<file path="src/rtl/pc_sequencer.sv">
// Two-state fetch/hold program-counter sequencer driving an external PC incrementer.
// Optional link register for jump-and-link is built when PC_SEQ_LINK_EN is defined.
module pc_sequencer (
  input  logic        clk,
  input  logic        rst,
  output logic        imem_req,
  output logic [15:0] imem_addr,
  input  logic        imem_valid,
  input  logic [15:0] imem_data,
  output logic [15:0] instr,
  output logic        instr_valid,
  input  logic        instr_ack,
  input  logic        stall,
  input  logic        br_take,
  input  logic [15:0] br_disp,
  input  logic        jmp_take,
  input  logic [15:0] jmp_addr,
  output logic [15:0] pc,
`ifdef PC_SEQ_LINK_EN
  input  logic        link_take,
  output logic [15:0] link_addr,
`endif
  output logic [15:0] incr_curr_pc,
  output logic        incr_decr,
  output logic [15:0] incr_diff,
  input  logic [15:0] incr_next_pc
);

  typedef enum logic [0:0] {
    ST_FETCH = 1'b0,
    ST_HOLD  = 1'b1
  } state_t;

  state_t      state_r;
  state_t      state_s;
  logic [15:0] pc_r;
  logic [15:0] instr_r;
  logic        instr_valid_r;
  logic        imem_req_s;
  logic        accept_s;
  logic        incr_decr_s;
  logic [15:0] incr_diff_s;

  assign accept_s = (state_r == ST_HOLD) && instr_ack && !stall;

  // State register
  always_ff @(posedge clk or posedge rst) begin
    if (rst) begin
      state_r <= ST_FETCH;
    end else begin
      state_r <= state_s;
    end
  end

  // Next-state logic
  always_comb begin
    state_s = state_r;
    case (state_r)
      ST_FETCH: begin
        if (imem_valid) begin
          state_s = ST_HOLD;
        end else begin
          state_s = ST_FETCH;
        end
      end
      ST_HOLD: begin
        if (accept_s) begin
          state_s = ST_FETCH;
        end else begin
          state_s = ST_HOLD;
        end
      end
      default: state_s = ST_FETCH;
    endcase
  end

  // Output decode
  always_comb begin
    imem_req_s = 1'b0;
    case (state_r)
      ST_FETCH: imem_req_s = 1'b1;
      ST_HOLD:  imem_req_s = 1'b0;
      default:  imem_req_s = 1'b0;
    endcase
  end

  // Datapath registers: instruction capture and PC redirect on accept
  always_ff @(posedge clk or posedge rst) begin
    if (rst) begin
      pc_r          <= 16'h0000;
      instr_r       <= 16'h0000;
      instr_valid_r <= 1'b0;
    end else begin
      case (state_r)
        ST_FETCH: begin
          if (imem_valid) begin
            instr_r       <= imem_data;
            instr_valid_r <= 1'b1;
          end
        end
        ST_HOLD: begin
          if (accept_s) begin
            pc_r          <= jmp_take ? jmp_addr : incr_next_pc;
            instr_valid_r <= 1'b0;
          end
        end
        default: instr_valid_r <= 1'b0;
      endcase
    end
  end

  // Incrementer operands: magnitude/direction of a taken branch, else +1
  always_comb begin
    incr_decr_s = 1'b0;
    incr_diff_s = 16'h0001;
    if (br_take && !jmp_take) begin
      incr_decr_s = br_disp[15];
      if (br_disp[15]) begin
        incr_diff_s = (~br_disp) + 16'h0001;
      end else begin
        incr_diff_s = br_disp;
      end
    end else begin
      incr_decr_s = 1'b0;
      incr_diff_s = 16'h0001;
    end
  end

`ifdef PC_SEQ_LINK_EN
  logic [15:0] link_addr_r;

  // Link register captures the return address (pc+1) on a linking jump
  always_ff @(posedge clk or posedge rst) begin
    if (rst) begin
      link_addr_r <= 16'h0000;
    end else if (accept_s && jmp_take && link_take) begin
      link_addr_r <= incr_next_pc;
    end
  end

  assign link_addr = link_addr_r;
`endif

  assign imem_req     = imem_req_s;
  assign imem_addr    = pc_r;
  assign pc           = pc_r;
  assign instr        = instr_r;
  assign instr_valid  = instr_valid_r;
  assign incr_curr_pc = pc_r;
  assign incr_decr    = incr_decr_s;
  assign incr_diff    = incr_diff_s;

endmodule

</file>
<file path="config.mk">
export PLATFORM = ihp-sg13g2
export DESIGN_NAME = pc_sequencer
export DESIGN_NICKNAME = d
export VERILOG_FILES = /design/src/rtl/pc_sequencer.sv
export SDC_FILE = /design/constraint.sdc
export NUM_CORES = 1
export LEC_CHECK = 0
export BUFFER_PORTS_ARGS = -buffer_cell sg13g2_buf_2
export CELL_PAD_IN_SITES_DETAIL_PLACEMENT = 1
export CELL_PAD_IN_SITES_GLOBAL_PLACEMENT = 2
export CORE_MARGIN = 20
export CORE_UTILIZATION = 24
export DETAILED_ROUTE_END_ITERATION = 8
export PLACE_DENSITY = 0.84
export SETUP_SLACK_MARGIN = 0.2
export SYNTH_ARGS = -nofsm -noshare
export SYNTH_HDL_FRONTEND = slang
export SYNTH_SLANG_ARGS = --single-unit
</file>
<file path="constraint.sdc">
create_clock -name clk -period 1.6 [get_ports clk]
set_input_delay 0.32 -clock clk [delete_from_list [all_inputs] [get_ports clk]]
set_output_delay 0.32 -clock clk [all_outputs]
set_load 0.05 [all_outputs]
</file>
==> run summary, run 1 <==
=================================================================================================
Via count of the first global-routing pass                                                   2178
Maximum number of pins on one net before global-route repair                                    9
Taps Inserted                                                                                   0
Terminus of the critical flop-to-flop path                                           instr[13]$_DFFE_PP0P_
End of the critical path                                                             incr_diff[12]
Synthesized instance count                                                                    232
Predominant post-synthesis flop cell                                                 sg13g2_dfrbpq_1
Peak supply drop                                                                         7.116 mV
Cts bufs inserted                                                                               9
Pleak                                                                                   0.5600 µW
Placeable core area                                                                     14290 µm²
Number of optimization iterations in the first detailed-route pass                              4
Number of storage elements in the synthesis netlist                                            34
Worst setup slack for register-to-register paths                                          0.59 ns
Clock latency at the later pin of the worst-skew pair                                     0.22 ns
Tightest Hold Check Type                                                                   in2reg
Biggest area contributors in the synthesized netlist                                 sg13g2_dfrbpq_1 (47%), sg13g2_mux2_1 (9.6%), sg13g2_buf_1 (8.9%)
Pins over their fanout limit                                                                    0
Worst slew margin                                                                          0.8562
Maximum buffer depth of the clock tree                                                          2
Final routed wirelength across all metal layers                                          11.66 mm
CTS sink cnt                                                                                   34
Maximum clock rate                                                                      652.4 MHz
H-tree lvl count                                                                                3
Worst R2R Start                                                                      state_r$_DFF_PP0_
Category of the worst setup path launch point                                        primary input
Final Hold Fails                                                                                0
Setup repair after global routing missed its margin                                          true
Data arrival time at the worst-slack endpoint                                             1.21 ns
Chip Width                                                                               162.2 µm
Crit path max fanout                                                                            4
Type of element capturing the critical path                                          primary output
DRC violations left                                                                             0
Clock tree from TritonCTS                                                                   built
DIE HEIGHT                                                                               162.2 µm
Placed instance count                                                                         365
Part of the cycle the worst path needs                                                     0.9580
Cell count of the worst reg-to-reg path                                                         3
Syn. warnings                                                                                   1
Total of endpoints with negative setup slack in the final report                                0
Post-CTS Hold Buffers                                                                           0
Num rows                                                                                       31
Routed wire per std cell                                                                 30.20 µm
Clock-pin transition on the worst setup and hold timing paths                             0.04 ns
Number of distinct library cell variants in the gate-level netlist after synthesis             22
Wire length of the first global-routing pass                                             16.64 mm
Initial Utilization                                                                        0.2507
Clk root buf                                                                         sg13g2_buf_4
Result of the run                                                                    finished, final reports clean
Post-synth top area share                                                                  0.4650
Post-layout util                                                                           0.3745
Total Nets Final                                                                              453
Leading cell types by count after synthesis                                          sg13g2_buf_1 (44), sg13g2_dfrbpq_1 (34), sg13g2_o21ai_1 (25), sg13g2_a21oi_1 (22)
Setup Skew                                                                            0.002967 ns
Net Count, Synth                                                                              303
Number of standard cells in the layout, taps in and fillers out                               386
Number of top-level design ports                                                              154
Total track usage                                                                         0.05797
Total power density per cell area                                                    580.4 nW/µm²
Summed negative setup slack over all endpoints                                               0 ns
Number of inserted diodes                                                                       0
Fraction of final layout cells sized beyond drive strength 1                               0.4845
Fraction of the yosys area taken by sequential cells                                       0.4650
Slew at the pin with the worst max-slew slack                                           0.3605 ns
Drt first-iter violations                                                                      55
Fin crit period                                                                          1.533 ns
WP data required                                                                          1.28 ns
Layout-stage area growth over the synthesis result                                         49.39%
Max-slew violation total from the final report                                                  0
Final ANT Viol Nets                                                                             0
Netlist Area Pre-Place                                                                   3582 µm²
Floorplan die area                                                                      26300 µm²
Residual overflow from global routing                                                           0
Count of input and output buffers                                                             153
Total via count after detailed routing                                                       1922
Number of vias per cell                                                                     4.979
Max-cap violations                                                                              0
Post-Synthesis Mean Instance Area                                                       15.44 µm²
Placed wire-length estimate                                                              9.930 mm
Most numerous cell in the Yosys netlist                                              sg13g2_buf_1
Antenna violations before repair                                                                0
Cell type with the largest total area after synthesis                                sg13g2_dfrbpq_1
Critical Setup Path Class                                                                  in2out
Critical path launch point                                                             br_disp[1]
GPL Wtd Cong                                                                               0.6017
=================================================================================================
[layer usage]
layer / up-vias / share of wire / global-route usage / wire length (µm)
Metal5: - / 0 / 0 / 0
Metal4: 0 / 0.0011 / 0 / 13
Metal3: 2 / 0.51 / 0.1035 / 5985
Metal2: 841 / 0.49 / 0.1312 / 5658
Metal1: 1079 / - / - / -
[registers in the layout (all words and copies together), names as in the netlist]
name         cells
instr_valid      1
instr           16
imem_addr       16
state_r          1
[area by class of cell]
class / instances / area [µm²]
flip-flops and latches: 34 / 1666
clock inverters: 6 / 32.66
clock buffers: 9 / 130.6
fillers: 1055 / 8936
multi-input cells: 148 / 1653
repair buffers: 184 / 1842
inverters: 5 / 27.22
[worst min path at each step]
stage | start | cells after the start | slack, ns | endpoint
floorplan | state_r$_DFF_PP0_ | 2 | 0.33 | state_r$_DFF_PP0_
CTS | imem_data[7] | 2 | 0.29 | instr[7]$_DFFE_PP0P_
detailed placement | imem_addr[1]$_DFFE_PP0P_ | 2 | 0.30 | imem_addr[1]$_DFFE_PP0P_
finish | imem_data[7] | 2 | 0.30 | instr[7]$_DFFE_PP0P_
global placement | imem_addr[13]$_DFFE_PP0P_ | 2 | 0.30 | imem_addr[13]$_DFFE_PP0P_
global route | imem_data[7] | 2 | 0.28 | instr[7]$_DFFE_PP0P_
[layout by cell type, fill, tap and decap left out, types with 7 or more instances in the layout]
master and n:
sg13g2_nand2_1 18, sg13g2_buf_2 143, sg13g2_buf_4 13, sg13g2_nor2b_1 18, sg13g2_buf_1 25, sg13g2_xor2_1 7, sg13g2_nor2_1 8, sg13g2_buf_8 11
sg13g2_dfrbpq_1 34, sg13g2_o21ai_1 25, sg13g2_mux2_1 18, sg13g2_a21oi_1 18, sg13g2_inv_1 11
[kinds of logic (layout without fill, tap and decap cells)]
kind of cell / after synthesis / after routing / synth area share
AO/OA/AOI/OAI: 48 / 48 / 0.1226
XOR/XNOR: 7 / 7 / 0.02837
buffers and inverters: 50 / 204 / 0.1008
flip-flops: 34 / 34 / 0.4650
multiplexers: 19 / 19 / 0.09625
AND/OR/NAND/NOR: 74 / 74 / 0.1869
[where the power goes]
| part | total [µW] | switching (µW) | internal, µW |
|---|---|---|---|
| clock | 411 | 194 | 217 |
| combinational | 1220 | 849 | 374 |
| sequential | 1470 | 83.5 | 1390 |
[critical path, stage by stage]
cell	delay, ns
sg13g2_buf_16	0.06
sg13g2_or4_1	0.26
sg13g2_nor4_2	0.18
sg13g2_buf_2	0.13
sg13g2_o21ai_1	0.07
sg13g2_a21oi_2	0.09
sg13g2_buf_8	0.11
[stage by stage]
step | total power [µW] | hold WS (ns) | area, µm² | setup WS (ns)
6_report | 3106 | 0.2954 | 5351 | 0.06723
5_1_grt | 3233 | 0.2761 | 5351 | 0.02365
4_1_cts | 3137 | 0.2874 | 5293 | 0.03811
3_5_place_dp | 2686 | 0.3032 | 4868 | 0.008417
3_3_place_gp | 2671 | 0.2966 | 4868 | 0.03954
2_1_floorplan | 2311 | 0.3266 | 3614 | 0.1251
[timing repair]
action                     CTS  global route
setup endpoints to repair   15            15
setup buffers                3             3
gates resized for setup     34             4
hold endpoints to repair     0             0
pin swaps                    8             8
Note: power is estimated with default switching activity, not from simulation.
==> run 2: changes to the inputs <==
--- a/config.mk
+++ b/config.mk
@@ -5,12 +5,13 @@
 export SDC_FILE = /design/constraint.sdc
 export NUM_CORES = 1
 export LEC_CHECK = 0
-export BUFFER_PORTS_ARGS = -buffer_cell sg13g2_buf_2
+export ABC_AREA = 1
 export CELL_PAD_IN_SITES_DETAIL_PLACEMENT = 1
 export CELL_PAD_IN_SITES_GLOBAL_PLACEMENT = 2
 export CORE_MARGIN = 20
-export CORE_UTILIZATION = 24
+export CORE_UTILIZATION = 34
 export DETAILED_ROUTE_END_ITERATION = 8
+export DONT_BUFFER_PORTS = 1
 export PLACE_DENSITY = 0.84
 export SETUP_SLACK_MARGIN = 0.2
 export SYNTH_ARGS = -nofsm -noshare
==> run summary, run 2 <==
=================================================================================================
Setup repair after global routing missed its margin                                          true
Setup Skew                                                                            0.001865 ns   -0.001102 ns
Data arrival time at the worst-slack endpoint                                             1.41 ns   +0.20 ns
Number of top-level design ports                                                              154   unchanged
Pleak                                                                                   0.3544 µW   -37%
Total power density per cell area                                                    661.5 nW/µm²   +14%
Final ANT Viol Nets                                                                             0   unchanged
Cts bufs inserted                                                                               9   unchanged
Via count of the first global-routing pass                                                   1756   -19%
Residual overflow from global routing                                                           0   unchanged
Total Nets Final                                                                              350   -23%
Netlist Area Pre-Place                                                                   3514 µm²   -1.9%
Most utilized layer in the global route result                                             Metal2
Number of optimization iterations in the first detailed-route pass                              4   unchanged
Clk root buf                                                                         sg13g2_buf_4
Series of cell instances along the critical path                                     nor2_2, nand4_1, nor3_2, nand4_1, nor3_2, nand3_1, nand3_1, nand2_1, nor2b_2, buf_8
Violated checks                                                                      setup timing
CTS sink cnt                                                                                   34   unchanged
Area of the multi-input gates                                                            1546 µm²   -6.5%
DRC violations left                                                                             0   unchanged
Total of fill cells in the finished design                                                    700   -34%
Worst slew margin                                                                          0.8687   +0.01250
Result of the run                                                                    finished with violations
Worst setup slack for register-to-register paths                                          0.45 ns   -0.14 ns
Cell type with the largest total area after synthesis                                sg13g2_dfrbpq_1
H-tree lvl count                                                                                3   unchanged
Placed instance count                                                                         258   -29%
Fin crit period                                                                          1.732 ns   +0.1990 ns
Placed wire-length estimate                                                              7.893 mm   -21%
Number of storage elements in the synthesis netlist                                            34   unchanged
Post-CTS Hold Buffers                                                                           0   unchanged
GPL Wtd Cong                                                                               0.5498   -8.6%
Post-layout util                                                                           0.4351   +0.06058
Wire length of the first global-routing pass                                             13.31 mm   -20%
Total of endpoints with negative setup slack in the final report                                8   +8
Maximum buffer depth of the clock tree                                                          2   unchanged
Count of input and output buffers                                                               0   -100%
Leading cell type in the layout, fill and taps excluded                              sg13g2_dfrbpq_1
Max-slew violation total from the final report                                                  0   unchanged
Most numerous cell in the Yosys netlist                                              sg13g2_buf_1
Number of standard cells in the layout, taps in and fillers out                               283   -27%
Clock-pin transition on the worst setup and hold timing paths                             0.04 ns   about the same
Taps Inserted                                                                                   0   unchanged
Global routing Metal3 resource utilization                                                0.08802   -0.01550
Post-synth top area share                                                                  0.4739   +0.008883
Net Count, Synth                                                                              309   +2.0%
Predominant post-synthesis flop cell                                                 sg13g2_dfrbpq_1
Final routed wirelength across all metal layers                                          9.510 mm   -18%
Number of inserted diodes                                                                       0   unchanged
Total power consumption of the routed design                                              2865 µW   -7.8%
Buffers plus inverters on the worst setup path                                                  1   -2
Chip Width                                                                               141.7 µm   -13%
Clock latency at the later pin of the worst-skew pair                                     0.23 ns   about the same
Number of distinct library cell variants in the gate-level netlist after synthesis             22   unchanged
Number of vias per cell                                                                     5.979   +20%
Clock tree from TritonCTS                                                                   built
Final Hold Fails                                                                                0   unchanged
Synthesized instance count                                                                    238   +2.6%
Floorplan die area                                                                      20070 µm²   -24%
Drt first-iter violations                                                                      89   +62%
Initial Utilization                                                                        0.3531   +0.1024
Slew at the pin with the worst max-slew slack                                           0.3292 ns   -0.03134 ns
Maximum number of pins on one net before global-route repair                                   16   +7
Top library cells by usage in the layout, fill and taps aside                        sg13g2_dfrbpq_1 (34), sg13g2_buf_1 (32), sg13g2_o21ai_1 (25), sg13g2_inv_1 (24), sg13g2_a21oi_1 (24)
Cell family contributing the most delay on the critical path                         simple AND/OR/NAND/NOR gates
Crit path max fanout                                                                            4   unchanged
Tightest Hold Check Type                                                                   in2reg
Pins over their fanout limit                                                                    0   unchanged
Type of element capturing the critical path                                          primary output
Critical Setup Path Class                                                                  in2out
Smallest setup slack after layout                                                      -0.1318 ns   -0.1990 ns
Global Route Metal4 Usage                                                                0.001183   +0.001183
Delay of the slowest cell on the worst path                                               0.16 ns   -0.10 ns
Num rows                                                                                       26   -16%
Worst slack at placement                                                               -0.1647 ns   -0.1732 ns
Fraction of final layout cells sized beyond drive strength 1                               0.2650   -0.2194
Placeable core area                                                                      9954 µm²   -30%
Crit path max-delay cell type                                                        sg13g2_nand4_1
Category of the worst setup path launch point                                        primary input
Part of the cycle the worst path needs                                                      1.082   +0.1244
Biggest area contributors in the synthesized netlist                                 sg13g2_dfrbpq_1 (47%), sg13g2_buf_1 (8.3%), sg13g2_mux2_1 (8.3%)
Peak supply drop                                                                         7.723 mV   +8.5%
Antenna violations before repair                                                                0   unchanged
Syn. warnings                                                                                   1   unchanged
Total via count after detailed routing                                                       1692   -12%
Fraction of the yosys area taken by sequential cells                                       0.4739   +0.008883
Maximum clock rate                                                                      577.4 MHz   -11%
Post-Synthesis Mean Instance Area                                                       14.77 µm²   -4.3%
Max-cap violations                                                                              0   unchanged
Routed wire per std cell                                                                 33.60 µm   +11%
WP data required                                                                          1.28 ns   about the same
Metal2 demand-to-capacity share in global routing                                          0.1742   +0.04292
DIE HEIGHT                                                                               141.7 µm   -13%
Layout-stage area growth over the synthesis result                                         23.23%
Total track usage                                                                         0.06301   +0.005036
Register area                                                                            1666 µm²   unchanged
Leading cell types by count after synthesis                                          sg13g2_buf_1 (40), sg13g2_dfrbpq_1 (34), sg13g2_a21oi_1 (30), sg13g2_nor2_1 (25), sg13g2_o21ai_1 (25)
=================================================================================================
[run 2: changes by cell type after synthesis, moves of 6 or more]
| cell | delta |
|---|---|
| sg13g2_nor2b_1 | -17 |
| sg13g2_nand2b_1 | +15 |
| sg13g2_inv_1 | +14 |
| sg13g2_nand2_1 | -13 |
| sg13g2_nor2_1 | +11 |
| sg13g2_a21oi_1 | +8 |
| sg13g2_xor2_1 | -7 |
| sg13g2_or3_1 | -6 |
[run 2: per-stage QoR]
| stage | setup TNS, ns | hold WS, ns | instance area, µm² |
|---|---|---|---|
| 2_1_floorplan | -0.3908 | 0.4270 | 3600 |
| 3_3_place_gp | -0.2732 | 0.2921 | 4061 |
| 3_5_place_dp | -0.5606 | 0.2988 | 4061 |
| 4_1_cts | -0.5364 | 0.1938 | 4302 |
| 5_1_grt | -1.695 | 0.1784 | 4331 |
| 6_report | -0.7662 | 0.2007 | 4331 |
[run 2: layout make-up]
class,count,area share
Timing Repair Buffer,71,0.1948
Clock inverter,6,0.007541
Inverter,20,0.02597
Sequential cell,34,0.3846
Clock buffer,9,0.03016
Multi-Input combinational cell,143,0.3569
[run 2: report_power, final]
part	switching, µW	total, µW	internal (µW)
clock network	207	425	217
logic	597	794	198
registers	271	1650	1370
[run 2: final timing paths]
path	startpoint	end	cells past startpoint
max in group asynchronous	rst	instr[3]$_DFFE_PP0P_	3
min reg2reg	imem_addr[11]$_DFFE_PP0P_	imem_addr[11]$_DFFE_PP0P_	2
max	br_disp[0]	incr_diff[14]	10
min	imem_valid	state_r$_DFF_PP0_	2
min in group asynchronous	rst	instr[8]$_DFFE_PP0P_	1
max reg2reg	state_r$_DFF_PP0_	instr[5]$_DFFE_PP0P_	4
[run 2: logic make-up (layout without fill, tap and decap cells)]
group / Yosys count / in the layout / share of synthesized area
AO/OA/AOI/OAI: 55 / 55 / 0.1420
XOR/XNOR: 1 / 1 / 0.004130
flip-flops: 34 / 34 / 0.4739
multiplexers: 16 / 16 / 0.08260
AND/OR/NAND/NOR: 71 / 71 / 0.1791
buffers and inverters: 61 / 106 / 0.1182
[run 2: routing by layer]
| metal | vias up | wire, µm |
|---|---|---|
| Metal4 | 0 | 75 |
| Metal1 | 873 | - |
| Metal2 | 803 | 5479 |
| Metal3 | 16 | 3955 |
| Metal5 | - | 0 |
[run 2: what timing repair did]
action                     in CTS  in global routing
setup endpoints to repair       8                 11
gates resized for setup         6                  5
setup buffers                   8                  2
pin swaps                       8                  2
gates cloned                    0                  0
[run 2: worst reg2reg max path, stage delays in order (launching register included)]
cell,delay [ns]
sg13g2_dfrbpq_1,0.17
sg13g2_inv_1,0.20
sg13g2_nand2_1,0.29
sg13g2_buf_1,0.20
sg13g2_mux2_1,0.17
==> run 3: changes to the inputs <==
--- a/config.mk
+++ b/config.mk
@@ -13,6 +13,7 @@
 export DETAILED_ROUTE_END_ITERATION = 8
 export DONT_BUFFER_PORTS = 1
 export PLACE_DENSITY = 0.84
+export RECOVER_POWER = 25
 export SETUP_SLACK_MARGIN = 0.2
 export SYNTH_ARGS = -nofsm -noshare
 export SYNTH_HDL_FRONTEND = slang
==> run summary, run 3 (synthesis results as in run 2) <==
=================================================================================
Placed instance count                                                         258   unchanged
Area of the multi-input gates                                            1546 µm²   unchanged
Fraction of final layout cells sized beyond drive strength 1               0.2580   -0.007067
H-tree lvl count                                                                3   unchanged
Clock-pin transition on the worst setup and hold timing paths             0.04 ns   about the same
Chip Width                                                               141.7 µm   unchanged
Maximum clock rate                                                      577.4 MHz   unchanged
Worst slew margin                                                          0.8682   about the same
Total of fill cells in the finished design                                    702   +0.29%
Num rows                                                                       26   unchanged
Clock tree from TritonCTS                                                   built
Total track usage                                                         0.06301   unchanged
Final ANT Viol Nets                                                             0   unchanged
Tightest Hold Check Type                                                   in2reg
Result of the run                                                    finished with violations
Total via count after detailed routing                                       1699   +0.41%
Number of vias per cell                                                     6.004   +0.41%
Taps Inserted                                                                   0   unchanged
Data arrival time at the worst-slack endpoint                             1.41 ns   about the same
Critical Setup Path Class                                                  in2out
Slew at the pin with the worst max-slew slack                           0.3304 ns   +0.001192 ns
Register area                                                            1666 µm²   unchanged
Pleak                                                                   0.3546 µW   about the same
Pins over their fanout limit                                                    0   unchanged
Number of optimization iterations in the first detailed-route pass              4   unchanged
Total of endpoints with negative setup slack in the final report                8   unchanged
Top library cells by usage in the layout, fill and taps aside        sg13g2_dfrbpq_1 (34), sg13g2_buf_1 (34), sg13g2_o21ai_1 (25), sg13g2_inv_1 (24), sg13g2_a21oi_1 (24)
Maximum number of pins on one net before global-route repair                   16   unchanged
Routed wire per std cell                                                 33.59 µm   about the same
DIE HEIGHT                                                               141.7 µm   unchanged
Max-cap violations                                                              0   unchanged
Category of the worst setup path launch point                        primary input
Setup Skew                                                            0.001694 ns   -0.0001717 ns
Violated checks                                                      setup timing
Maximum buffer depth of the clock tree                                          2   unchanged
Total Nets Final                                                              350   unchanged
CTS sink cnt                                                                   34   unchanged
Max-slew violation total from the final report                                  0   unchanged
Via count of the first global-routing pass                                   1756   unchanged
Fin crit period                                                          1.732 ns   unchanged
Initial Utilization                                                        0.3531   unchanged
Post-layout util                                                           0.4333   -0.001823
DRC violations left                                                             0   unchanged
Wire length of the first global-routing pass                             13.31 mm   unchanged
Post-CTS Hold Buffers                                                           0   unchanged
Placeable core area                                                      9954 µm²   unchanged
GPL Wtd Cong                                                               0.5498   unchanged
Peak supply drop                                                         7.803 mV   +1.0%
Crit path max fanout                                                            4   unchanged
Layout-stage area growth over the synthesis result                         22.72%
Number of inserted diodes                                                       0   unchanged
WP data required                                                          1.28 ns   about the same
Final Hold Fails                                                                0   unchanged
Clk root buf                                                         sg13g2_buf_4
Residual overflow from global routing                                           0   unchanged
Number of standard cells in the layout, taps in and fillers out               283   unchanged
Clock latency at the later pin of the worst-skew pair                     0.23 ns   about the same
Setup repair after global routing missed its margin                          true
Cts bufs inserted                                                               9   unchanged
Placed wire-length estimate                                              7.893 mm   unchanged
Drt first-iter violations                                                      85   -4.5%
Final routed wirelength across all metal layers                          9.505 mm   about the same
Antenna violations before repair                                                0   unchanged
Smallest setup slack after layout                                      -0.1318 ns   unchanged
Count of input and output buffers                                               0   unchanged
Floorplan die area                                                      20070 µm²   unchanged
Type of element capturing the critical path                          primary output
Part of the cycle the worst path needs                                      1.082   unchanged
Number of top-level design ports                                              154   unchanged
Total power density per cell area                                    663.8 nW/µm²   +0.35%
=================================================================================
-- run 3: cell types whose count changed in the layout (fill, tap and decap cells not counted) --
cell	change
sg13g2_buf_1	+2
sg13g2_buf_2	-1
sg13g2_buf_8	-1
-- run 3: critical path, stage by stage --
cell	delay (ns)
sg13g2_nor2_2	0.06
sg13g2_nand4_1	0.15
sg13g2_nor3_2	0.12
sg13g2_nand4_1	0.16
sg13g2_nor3_2	0.11
sg13g2_nand3_1	0.16
sg13g2_nand3_1	0.08
sg13g2_nand2_1	0.07
sg13g2_nor2b_2	0.08
sg13g2_buf_8	0.10
-- run 3: final timing paths --
check,start,endpoint,slack (ns),cells past startpoint
worst min register to register,imem_addr[11]$_DFFE_PP0P_,imem_addr[11]$_DFFE_PP0P_,0.31,2
worst max-delay path,br_disp[0],incr_diff[14],-0.13,10
worst max register to register,state_r$_DFF_PP0_,instr[5]$_DFFE_PP0P_,0.45,4
worst min-delay path,imem_valid,state_r$_DFF_PP0_,0.20,2
max in group asynchronous,rst,instr[3]$_DFFE_PP0P_,0.71,3
min in group asynchronous,rst,instr[8]$_DFFE_PP0P_,0.34,1
-- run 3: metrics by stage --
step / setup WS (ns) / total power, µW / area [µm²] / setup TNS (ns) / hold WS (ns)
after floorplan: -0.2045 / 2318 / 3600 / -0.3908 / 0.4270
after global placement: -0.09538 / 2438 / 4061 / -0.2732 / 0.2921
after detailed placement: -0.1647 / 2464 / 4061 / -0.5606 / 0.2988
after CTS: -0.1311 / 2894 / 4302 / -0.5364 / 0.1938
after global routing: -0.2484 / 2975 / 4313 / -1.695 / 0.1784
final: -0.1318 / 2863 / 4313 / -0.7662 / 0.2013
-- run 3: area by class of cell --
type                    count  share of cell area
flip-flops and latches     34              0.3862
multi-input cells         143              0.3584
repair buffers             71              0.1914
clock buffers               9             0.03029
inverters                  20             0.02608
clock inverters             6            0.007573
-- run 3: routing by layer --
metal	routed length, µm	track usage	vias up
Metal1	-	-	873
Metal2	5450	0.1742	807
Metal3	3959	0.08802	19
Metal4	95	0.001183	0
Metal5	0	0	-
-- run 3: where the power goes --
group | internal (µW) | total, µW | switching [µW]
clock network | 217 | 425 | 208
registers | 1370 | 1650 | 272
logic | 195 | 792 | 596
total | 1790 | 2860 | 1080
-- run 3: timing repair --
| item | CTS | global route |
|---|---|---|
| setup buffers | 8 | 2 |
| pin swaps | 8 | 2 |
| setup endpoints to repair | 8 | 11 |
| resized for setup | 6 | 5 |
